`src/rtl/window_buffer_kxk_stream.sv`:
```
// Streaming KxK sliding-window generator: raster-order pixels in, flattened KxK windows out.
// Optional WINBUF_SYNC_EN: an accepted in_sof beat restarts the frame position at (0,0).
module window_buffer_kxk_stream #(
  parameter int unsigned DATA_W     = 8,
  parameter int unsigned IMG_WIDTH  = 8,
  parameter int unsigned IMG_HEIGHT = 8,
  parameter int unsigned K          = 3,
  parameter int unsigned STRIDE     = 1
) (
  input  logic                  clk,
  input  logic                  rst,
  input  logic                  in_valid,
  output logic                  in_ready,
  input  logic [DATA_W-1:0]     in_data,
  input  logic                  in_sof,
  output logic                  out_valid,
  input  logic                  out_ready,
  output logic [K*K*DATA_W-1:0] win_out,
  output logic                  out_last,
  output logic                  sof_err
);

  localparam int unsigned CW      = $clog2(IMG_WIDTH);
  localparam int unsigned RW      = $clog2(IMG_HEIGHT);
  localparam int unsigned PW      = (STRIDE > 1) ? $clog2(STRIDE) : 1;
  localparam int unsigned LastRow = K - 1 + STRIDE * ((IMG_HEIGHT - K) / STRIDE);
  localparam int unsigned LastCol = K - 1 + STRIDE * ((IMG_WIDTH - K) / STRIDE);

  localparam logic [CW-1:0] ColMax  = CW'(IMG_WIDTH - 1);
  localparam logic [RW-1:0] RowMax  = RW'(IMG_HEIGHT - 1);
  localparam logic [CW-1:0] ColK    = CW'(K - 1);
  localparam logic [RW-1:0] RowK    = RW'(K - 1);
  localparam logic [CW-1:0] ColLast = CW'(LastCol);
  localparam logic [RW-1:0] RowLast = RW'(LastRow);
  localparam logic [PW-1:0] PhMax   = PW'(STRIDE - 1);

  logic [CW-1:0] col_q, col_d, eff_col;
  logic [RW-1:0] row_q, row_d, eff_row;
  logic [PW-1:0] cph_q, cph_d, eff_cph;
  logic [PW-1:0] rph_q, rph_d, eff_rph;
  logic          sof_hit, accept, emit, last_hit;

  logic [DATA_W-1:0] lb_q  [K-1][IMG_WIDTH];
  logic [DATA_W-1:0] win_q [K][K];
  logic [DATA_W-1:0] win_d [K][K];
  logic [K*K*DATA_W-1:0] win_flat;

  logic                  out_valid_q, out_last_q, sof_err_q;
  logic [K*K*DATA_W-1:0] win_out_q;

  function automatic logic [PW-1:0] ph_step(input logic [PW-1:0] ph);
    return (ph == PhMax) ? '0 : ph + 1'b1;
  endfunction

`ifdef WINBUF_SYNC_EN
  assign sof_hit = in_sof;
`else
  logic unused_sof;
  assign unused_sof = in_sof;
  assign sof_hit    = 1'b0;
`endif

  assign in_ready = !out_valid_q || out_ready;
  assign accept   = in_valid && in_ready;

  // A sof beat is processed as if it sat at (0,0) with both phases cleared.
  assign eff_col = sof_hit ? '0 : col_q;
  assign eff_row = sof_hit ? '0 : row_q;
  assign eff_cph = sof_hit ? '0 : cph_q;
  assign eff_rph = sof_hit ? '0 : rph_q;

  assign emit     = (eff_col >= ColK) && (eff_row >= RowK) && (eff_cph == '0) && (eff_rph == '0);
  assign last_hit = (eff_col == ColLast) && (eff_row == RowLast);

  always_comb begin
    col_d = col_q;
    row_d = row_q;
    cph_d = cph_q;
    rph_d = rph_q;
    if (accept) begin
      row_d = eff_row;
      rph_d = eff_rph;
      if (eff_col == ColMax) begin
        col_d = '0;
        cph_d = '0;
        if (eff_row == RowMax) begin
          row_d = '0;
          rph_d = '0;
        end else begin
          row_d = eff_row + 1'b1;
          rph_d = (eff_row + 1'b1 == RowK) ? '0 : ph_step(eff_rph);
        end
      end else begin
        col_d = eff_col + 1'b1;
        cph_d = (eff_col + 1'b1 == ColK) ? '0 : ph_step(eff_cph);
      end
    end
  end

  // Shift the window left one column; the new right column is line buffers plus the new pixel.
  always_comb begin
    win_d = win_q;
    for (int i = 0; i < K; i++) begin
      for (int j = 0; j < K - 1; j++) begin
        win_d[i][j] = win_q[i][j+1];
      end
    end
    win_d[K-1][K-1] = in_data;
    for (int k = 0; k < K - 1; k++) begin
      win_d[K-2-k][K-1] = lb_q[k][eff_col];
    end
  end

  always_comb begin
    win_flat = '0;
    for (int i = 0; i < K; i++) begin
      for (int j = 0; j < K; j++) begin
        win_flat[(i*K+j)*DATA_W +: DATA_W] = win_d[i][j];
      end
    end
  end

  // Storage is never reset: the emission gating guarantees stale entries are overwritten first.
  always_ff @(posedge clk) begin
    if (accept) begin
      lb_q[0][eff_col] <= in_data;
      for (int k = 1; k < K - 1; k++) begin
        lb_q[k][eff_col] <= lb_q[k-1][eff_col];
      end
      win_q <= win_d;
    end
  end

  always_ff @(posedge clk) begin
    if (rst) begin
      col_q       <= '0;
      row_q       <= '0;
      cph_q       <= '0;
      rph_q       <= '0;
      out_valid_q <= 1'b0;
      out_last_q  <= 1'b0;
      win_out_q   <= '0;
      sof_err_q   <= 1'b0;
    end else begin
      col_q     <= col_d;
      row_q     <= row_d;
      cph_q     <= cph_d;
      rph_q     <= rph_d;
      sof_err_q <= accept && sof_hit && ((col_q != '0) || (row_q != '0));
      if (accept && emit) begin
        out_valid_q <= 1'b1;
        win_out_q   <= win_flat;
        out_last_q  <= last_hit;
      end else if (out_ready) begin
        out_valid_q <= 1'b0;
      end
    end
  end

  assign out_valid = out_valid_q;
  assign win_out   = win_out_q;
  assign out_last  = out_last_q;
  assign sof_err   = sof_err_q;

endmodule
```
`config.mk`:
```
export PLATFORM = ihp-sg13g2
export DESIGN_NAME = window_buffer_kxk_stream
export DESIGN_NICKNAME = d
export VERILOG_FILES = /design/src/rtl/window_buffer_kxk_stream.sv
export SDC_FILE = /design/constraint.sdc
export NUM_CORES = 1
export LEC_CHECK = 0
export BUFFER_PORTS_ARGS = -buffer_cell sg13g2_buf_4
export CORE_UTILIZATION = 60
export DETAILED_ROUTE_END_ITERATION = 8
export PLACE_DENSITY = 0.83
export SLEW_MARGIN = 20
export SYNTH_ARGS = -nofsm -noshare
export SYNTH_HDL_FRONTEND = slang
export SYNTH_SLANG_ARGS = --single-unit
```
`constraint.sdc`:
```
create_clock -name clk -period 2.5 [get_ports clk]
set_input_delay 0.5 -clock clk [delete_from_list [all_inputs] [get_ports clk]]
set_output_delay 0.5 -clock clk [all_outputs]
set_load 0.05 [all_outputs]
```
Word-level counts from Yosys, hierarchy flattened
Memories as Yosys holds them, arrays and structs flattened.
Cells that the tools add are included.
{"block": "word_totals", "ff_bits": 130, "latchBits": 0, "ram_bits": 128, "mem_bits_ro": 0, "output_inout_bits": 76, "mem_count": 1}
{"name": "lb_q", "words": 2, "word_bits": 64, "rd": 2, "rd_ports_with_merged_regs": 0, "write_ports": 2, "line_no": "43", "text": "logic [DATA_W-1:0] lb_q [K-1][IMG_WIDTH];"}
{"block": "classes", "add_sub_neg": 4, "n_mul": 0, "div_mod_pow": 0, "n_lt_le_gt_ge": 4, "eq_ne": 4, "shifts": 0, "mux": 22, "n_bitwise": 3, "reduce_logical": 11}
{"operator": "$mux W64", "count": 1}
{"operator": "$bmux W8 S3", "count": 2}
{"operator": "$mux W8", "count": 5}
{"operator": "$demux W8 S3", "count": 1}
{"operator": "$mux W1", "count": 10}
{"operator": "$mux W3", "count": 3}
{"operator": "$logic_and A1 B1 Y1", "count": 7}
{"operator": "$add A3 B1 Y3 const B", "count": 2}
{"operator": "$eq A3 B2 Y1 const B", "count": 2}
{"operator": "$eq A3 B3 Y1 const B", "count": 2}
{"operator": "$ge A3 B2 Y1 const B", "count": 2}
{"operator": "$ge A4 B4 Y1 const B", "count": 1}
{"operator": "$lt A4 B1 Y1 const B", "count": 1}
{"operator": "$not A3 Y4", "count": 1}
{"operator": "$add A1 B1 Y1 const B", "count": 2}
{"operator": "$not A1 Y1", "count": 2}
{"operator": "$reduce_and A2 Y1", "count": 1}
{"operator": "$reduce_bool A2 Y1", "count": 1}
{"operator": "$logic_not A1 Y1", "count": 1}
{"operator": "$logic_or A1 B1 Y1", "count": 1}

Logic depth before layout (Yosys ltp)
Gate-level depths: netlist (run 1).
{"block": "logic_depth", "word_depth": 6, "depth_mapped": 8}

Worst setup path after synthesis (run 1)
Ideal clock, no wire load.
{"block": "synth_path", "kind": "input -> register", "startpoint": "input port out_ready", "endpoint": "memory lb_q[0][52] (netlist name)", "arrival_ns": 1.158, "t_required_ns": 2.378, "slack_ns": 1.220, "path_stages": 7, "n_path_buf": 3, "cell_sequence": "nor2b_2 > inv_2 > buf_8 > nand4_1 > buf_4 > buf_4 > mux2_1"}
{"element": "from (decl)", "line_no": "17", "text": "input logic out_ready,"}
{"element": "to (decl)", "line_no": "43"}

==> summary.md, run 1 <==
| Metric | Value |
|---|---|
| Status | `finished, final reports clean` |
| Via-to-Cell Ratio | `5.77` |
| RSZ-0062 raised after global routing | `false` |
| Setup Skew | `0.00479 ns` |
| DR WL/cell | `26.1 microns` |
| CTS max path bufs | `3` |
| Fin. max-slew vios | `0` |
| Initial antenna violation count | `0` |
| CTS H-Tree Depth | `3` |
| Min cycle time layout | `1.83 ns` |
| Worst-path clk slew | `0.02 ns` |
| Final wirelength | `36000 microns` |
| Clk pwr share | `29.9%` |
| First-pass GRT wire length | `57100 microns` |
| Sequential area share after synthesis | `60.6%` |
| Register share of total power | `61.6%` |
| Crit-path cells | `buf_1 > buf_1 > mux2_1 > a22oi_1 > and4_1 > buf_1 > o21ai_1` |
| Worst Max-Slew Pin Slew | `0.651 ns` |
| Fraction of layout cells with a size suffix above 1 | `10.3%` |
| Antenna Cells | `0` |
| Top delay family on crit path | `buffers and inverters` |
| Final setup violating endpoints | `0` |
| Worst slew margin | `74.0%` |
| Top cell by count, worst path | `buf_1` |
| Drc violations | `0` |
| Multi-input gate area | `6790 sq um` |
| Placed cells | `1342` |
| Port bufs | `86` |
| DR iter-0 viols | `457` |
| Comb power frac | `8.6%` |
| WL Metal4 | `1230 microns` |
| Area grow syn2layout | `20.8%` |
| Metal3 Routed Length | `14700 microns` |
| Placed Area | `23400 sq um` |
| Clock sinks | `256` |
| Max-fanout violation count | `0` |
| CTS Buf Count | `41` |
| Max IR drop VDD | `8.96 mV` |
| P_int | `8.99 mW` |
| Fin cells | `1383` |
| IO Count | `89` |
| Die Area | `48700 sq um` |
| Nets@finish | `1398` |
| Flops & latches, synth | `256` |
| PostCTS Resize Cnt | `0` |
| Uppermost layer routed | `Metal4` |
| Routability Congestion | `0.436` |
| Die X | `221 microns` |
| Die H | `221 microns` |
| Core area | `33600 sq um` |
| CTS tree | `done` |
| Avg Cell Area, Syn | `21.2 sq um` |
| HPWL Detailed | `27100 microns` |
| Tot GR Track Use | `9.97%` |
| Net Sw Power | `1.84 mW` |
| HP Class | `flop to flop` |
| Worst-path fanout max | `8` |
| Root buf cell | `buf_8` |
| Most frequent cells in the layout | `dfrbpq_1, tiehi, nand2_1` |
| Crit. End Element | `flop` |
| Yosys warnings | `1` |
| CP max stage delay | `0.36 ns` |
| Final Cycle Share | `73.1%` |
| Tap Count | `0` |
| Wl on Metal2 | `20200 microns` |
| Pwr/cell area | `433 nW/um^2` |
| Crit path kind | `flop to flop` |
| Post-synth design cell area | `20700 sq um` |
| Fill cells | `1379` |
| Hold Fails Final Rpt | `0` |
| Final core occ | `74.4%` |
| Post-CTS Hold Fix Bufs | `0` |
| Mapped Cells | `979` |
| CP arrival | `1.99 ns` |
| Max-cap viol count | `0` |
| Drt first pass iters | `4` |
| Via count | `7977` |
| Pin count of the biggest net entering global routing | `9` |
| Sw Ratio | `17.0%` |
| Final instance area | `25000 sq um` |
| Remaining antenna violation count | `0` |
| Grt total ovfl | `0` |
| Pleak | `717 nW` |
| Final TNS setup | `0 ns` |
| Startpoint types | `flop` |
| Max Freq | `547 MHz` |
| Skew-Pair Late Insertion Delay | `0.29 ns` |
| CP Buf/Inv Count | `3` |
| Register area | `12500 sq um` |
| Vias in the first global route | `8314` |
| Critical path's slowest cell | `and4_1` |
| Num rows | `48` |
| Worst Path Required | `2.66 ns` |
| Starting Density | `61.6%` |
| Distinct cell type count after synthesis | `33` |
| Postcts setup bufs | `0` |
## per-stage QoR
stage          power (mW)  setup slack (ns)  hold slack (ns)
4_1_cts              10.8             0.652            0.283
3_3_place_gp         7.55             0.633            0.271
3_5_place_dp         7.61             0.610            0.276
2_1_floorplan        7.36              1.22            0.261
5_1_grt              11.1             0.517            0.292
6_report             10.8             0.672            0.283
## power groups by stage
stage / Combinational (mW) / Clock (mW) / Sequential [mW]
2_1_floorplan: 0.744 / 0 / 6.61
3_3_place_gp: 0.866 / 0 / 6.68
5_1_grt: 1.03 / 3.39 / 6.72
4_1_cts: 0.920 / 3.26 / 6.67
6_report: 0.929 / 3.24 / 6.67
3_5_place_dp: 0.901 / 0 / 6.71
## layer usage
metal	up-vias	GRT usage, %
Metal1	4134	-
Metal2	3667	26.5
Metal3	176	14.4
Metal4	0	0.189
Metal5	-	0
## flip-flops by register name, summed over array words and instances (netlist names)
name	cells
lb_q	128
win_out	72
win_d	48
col_q	3
row_q	3
out_last	1
out_valid	1
## final cells by class
| class | instances | area share, % |
|---|---|---|
| Clock buffer | 41 | 6.65 |
| Multi-Input combinational cell | 619 | 27.1 |
| Sequential cell | 256 | 50.1 |
| Tie cell | 257 | 7.45 |
| Inverter | 8 | 0.189 |
| Timing Repair Buffer | 202 | 8.46 |
## logic make-up after synthesis
logic type / after synthesis / share of synthesized area [%]
AND/OR/NAND/NOR: 281 / 11.1
flip-flops: 256 / 60.6
AO/OA/AOI/OAI: 199 / 9.01
multiplexers: 135 / 12.4
buffers and inverters: 102 / 6.61
XOR/XNOR: 4 / 0.280
other: 2 / 0.0701
## final timing paths
check	slack, ns	startpoint	cells after the start	to
hold reg to reg	0.28	lb_q[0][65]	2	lb_q[0][65]
setup reg to reg	0.67	col_q[0]	7	lb_q[0][109]
hold / removal	0.28	lb_q[0][65]	2	lb_q[0][65]
setup / recovery	0.67	col_q[0]	7	lb_q[0][109]
## worst reg2reg max path: cells and delay by family (launching register included)
family / cells / stage delay [ns]
buffers and inverters: 3 / 0.60
and+or+nand+nor: 1 / 0.36
DFF: 1 / 0.30
AOI/OAI and AO/OA: 2 / 0.22
muxes: 1 / 0.21
## synthesized netlist by cell type
master,count,share of area (%)
o21ai_1,79,3.5
inv_2,2,0.070
a221oi_1,2,0.14
a21oi_1,93,4.1
and4_1,13,0.91
nand2_1,180,6.3
and2_1,14,0.61
mux4_1,6,1.1
xor2_1,1,0.070
buf_2,31,1.4
or2_1,2,0.088
nand2b_1,2,0.088
nor4_2,1,0.11
nor2b_2,3,0.18
a21o_1,1,0.061
buf_8,18,2.1
inv_1,6,0.16
dfrbpq_1,256,61
xnor2_1,3,0.21
a21oi_2,1,0.070
tiehi,1,0.035
buf_4,24,1.7
nand3_1,24,1.1
mux2_1,129,11
a22oi_1,23,1.2
nor2_1,27,0.95
buf_16,3,0.66
nor2b_1,4,0.18
buf_1,18,0.63
nand4_1,7,0.37
and3_1,2,0.12
nor2_2,2,0.11
tielo,1,0.035
Note: power is estimated with default switching activity, not from simulation.
==> inputs of run 2 (changes only) <==
--- a/config.mk
+++ b/config.mk
@@ -6,9 +6,9 @@
 export NUM_CORES = 1
 export LEC_CHECK = 0
 export BUFFER_PORTS_ARGS = -buffer_cell sg13g2_buf_4
-export CORE_UTILIZATION = 60
+export CORE_UTILIZATION = 59
 export DETAILED_ROUTE_END_ITERATION = 8
-export PLACE_DENSITY = 0.83
+export PLACE_DENSITY = 0.82
 export SLEW_MARGIN = 20
 export SYNTH_ARGS = -nofsm -noshare
 export SYNTH_HDL_FRONTEND = slang
==> constraint.sdc (replaced) <==
create_clock -name clk -period 1.75 [get_ports clk]
set_input_delay 0.35 -clock clk [delete_from_list [all_inputs] [get_ports clk]]
set_output_delay 0.35 -clock clk [all_outputs]
set_load 0.05 [all_outputs]
==> run 2 against run 1 <==
Effect of this change:
- combinational power rose by 46%
- wire length fell by 2.1%
- highest routed layer unchanged
- flip-flop and latch count is the same
- core utilization is 1.1 points lower
- clock power is 43% higher
- worst setup slack got worse by 0.45 ns
- register-to-register slack got worse by 0.45 ns
- clock-buffer cell count is the same
- die area grew 1.4%
- total power rose by 43%
- clock skew up 0.0049 ns
==> summary.md, run 2 (same netlist as run 1, synthesis figures left out) <==
| Metric | Value |
|---|---|
| Area grow syn2layout | `22.5%` |
| Tot GR Track Use | `9.58%` |
| Die X | `222 microns` |
| GR Util Metal2 | `24.7%` |
| Final Cycle Share | `87.6%` |
| Via count | `7983` |
| Core area | `34600 sq um` |
| Worst Path Required | `1.91 ns` |
| GR Layer Usage Metal4 | `0.151%` |
| Max Freq | `652 MHz` |
| Status | `finished, final reports clean` |
| Drt first pass iters | `5` |
| Placed cells | `1360` |
| Hold Fails Final Rpt | `0` |
| Post-CTS Hold Fix Bufs | `0` |
| CP arrival | `1.70 ns` |
| Setup Skew | `0.00968 ns` |
| Vias in the first global route | `8276` |
| Initial antenna violation count | `0` |
| Pleak | `772 nW` |
| Worst Max-Slew Pin Slew | `0.353 ns` |
| Tap Count | `0` |
| Clock sinks | `256` |
| Register share of total power | `61.3%` |
| Most frequent cells in the layout | `dfrbpq_1, tiehi, nand2_1` |
| IO Count | `89` |
| RSZ-0062 raised after global routing | `false` |
| Comb power frac | `8.7%` |
| Critical path's slowest cell | `dfrbpq_1` |
| Max reg flops | `128` |
| Root buf cell | `buf_8` |
| Worst slew margin | `85.9%` |
| Pin count of the biggest net entering global routing | `9` |
| Startpoint types | `flop` |
| Final TNS setup | `0 ns` |
| Max-cap viol count | `0` |
| Remaining antenna violation count | `0` |
| Fin. max-slew vios | `0` |
| Max-fanout violation count | `0` |
| PostCTS Resize Cnt | `0` |
| P_int | `12.9 mW` |
| CTS Buf Count | `41` |
| Crit. End Element | `flop` |
| Min cycle time layout | `1.53 ns` |
| Fin cells | `1401` |
| Via-to-Cell Ratio | `5.70` |
| Skew-Pair Late Insertion Delay | `0.29 ns` |
| Max IR drop VDD | `12.3 mV` |
| Crit-path cells | `buf_8 > buf_1 > buf_2 > mux2_1 > a22oi_1 > and4_1 > a21oi_1` |
| First-pass GRT wire length | `55800 microns` |
| Worst-path clk slew | `0.03 ns` |
| CP Buf/Inv Count | `3` |
| Grt total ovfl | `0` |
| Nets@finish | `1416` |
| Top delay family on crit path | `buffers and inverters` |
| Crit path kind | `flop to flop` |
| Net Sw Power | `2.64 mW` |
| Fill cells | `1386` |
| HP Class | `primary input to flop` |
| Sw Ratio | `17.0%` |
| HPWL Detailed | `26400 microns` |
| CTS max path bufs | `3` |
| DR WL/cell | `25.2 microns` |
| DR iter-0 viols | `350` |
| Fraction of layout cells with a size suffix above 1 | `11.9%` |
| Drc violations | `0` |
| CP max stage delay | `0.27 ns` |
| Postcts setup bufs | `0` |
| Pwr/cell area | `612 nW/um^2` |
| Antenna Cells | `0` |
| Final setup margin | `0.217 ns` |
| Worst-path fanout max | `7` |
| Gr busiest metal | `Metal2` |
| Routability Congestion | `0.461` |
| CTS H-Tree Depth | `3` |
| Final wirelength | `35300 microns` |
| Final setup violating endpoints | `0` |
| Clk pwr share | `29.9%` |
| GR Util Metal3 | `14.5%` |
| Starting Density | `59.9%` |
| Pre-CTS setup slack | `0.181 ns` |
| Biggest register | `lb_q` |
| WHS | `0.240 ns` |
| Num rows | `49` |
| Port bufs | `86` |
| Die H | `222 microns` |
| CTS tree | `done` |
| Die Area | `49400 sq um` |
==> run 2: cell count changes in the layout (fill, tap and decap cells not counted), sizes merged <==
cell,before,now
buf,243,261
==> run 2: power by group through the flow <==
stage                     combinational [mW]  clock, mW  sequential (mW)
after floorplan                         1.06          0             9.45
after global placement                  1.29          0             9.54
after detailed placement                1.34          0             9.57
after CTS                               1.35       4.67             9.52
after global routing                    1.51       4.88             9.58
final                                   1.36       4.64             9.51
==> run 2: area by class of cell <==
type | count | area (sq um) | share of cell area, %
Multi-Input combinational cell | 619 | 6790 | 26.8
Tie cell | 257 | 1870 | 7.35
Inverter | 8 | 47.2 | 0.186
Clock buffer | 41 | 1660 | 6.56
Timing Repair Buffer | 220 | 2460 | 9.71
Sequential cell | 256 | 12500 | 49.4
==> run 2: worst paths after layout <==
kind	startpoint	to	slack (ns)	depth (start not counted)
hold / removal	rst	win_out[36]	0.24	2
hold reg to reg	lb_q[0][115]	lb_q[0][115]	0.28	2
setup / recovery	col_q[0]	win_out[21]	0.22	7
setup reg to reg	col_q[0]	win_out[21]	0.22	7
==> run 2: metrics by stage <==
stage / total power, mW / utilization (%) / cell area [sq um]
after floorplan: 10.5 / - / 22600
after global placement: 10.8 / 68.5 / 23700
after detailed placement: 10.9 / 68.5 / 23700
after CTS: 15.5 / 73.3 / 25400
after global routing: 16.0 / 73.3 / 25400
final: 15.5 / 73.3 / 25400
==> run 2: per-layer routing <==
metal   wire length [microns]  vias up
Metal4                   1030        0
Metal5                      0        -
Metal3                  14900      168
Metal1                      -     4170
Metal2                  19400     3645
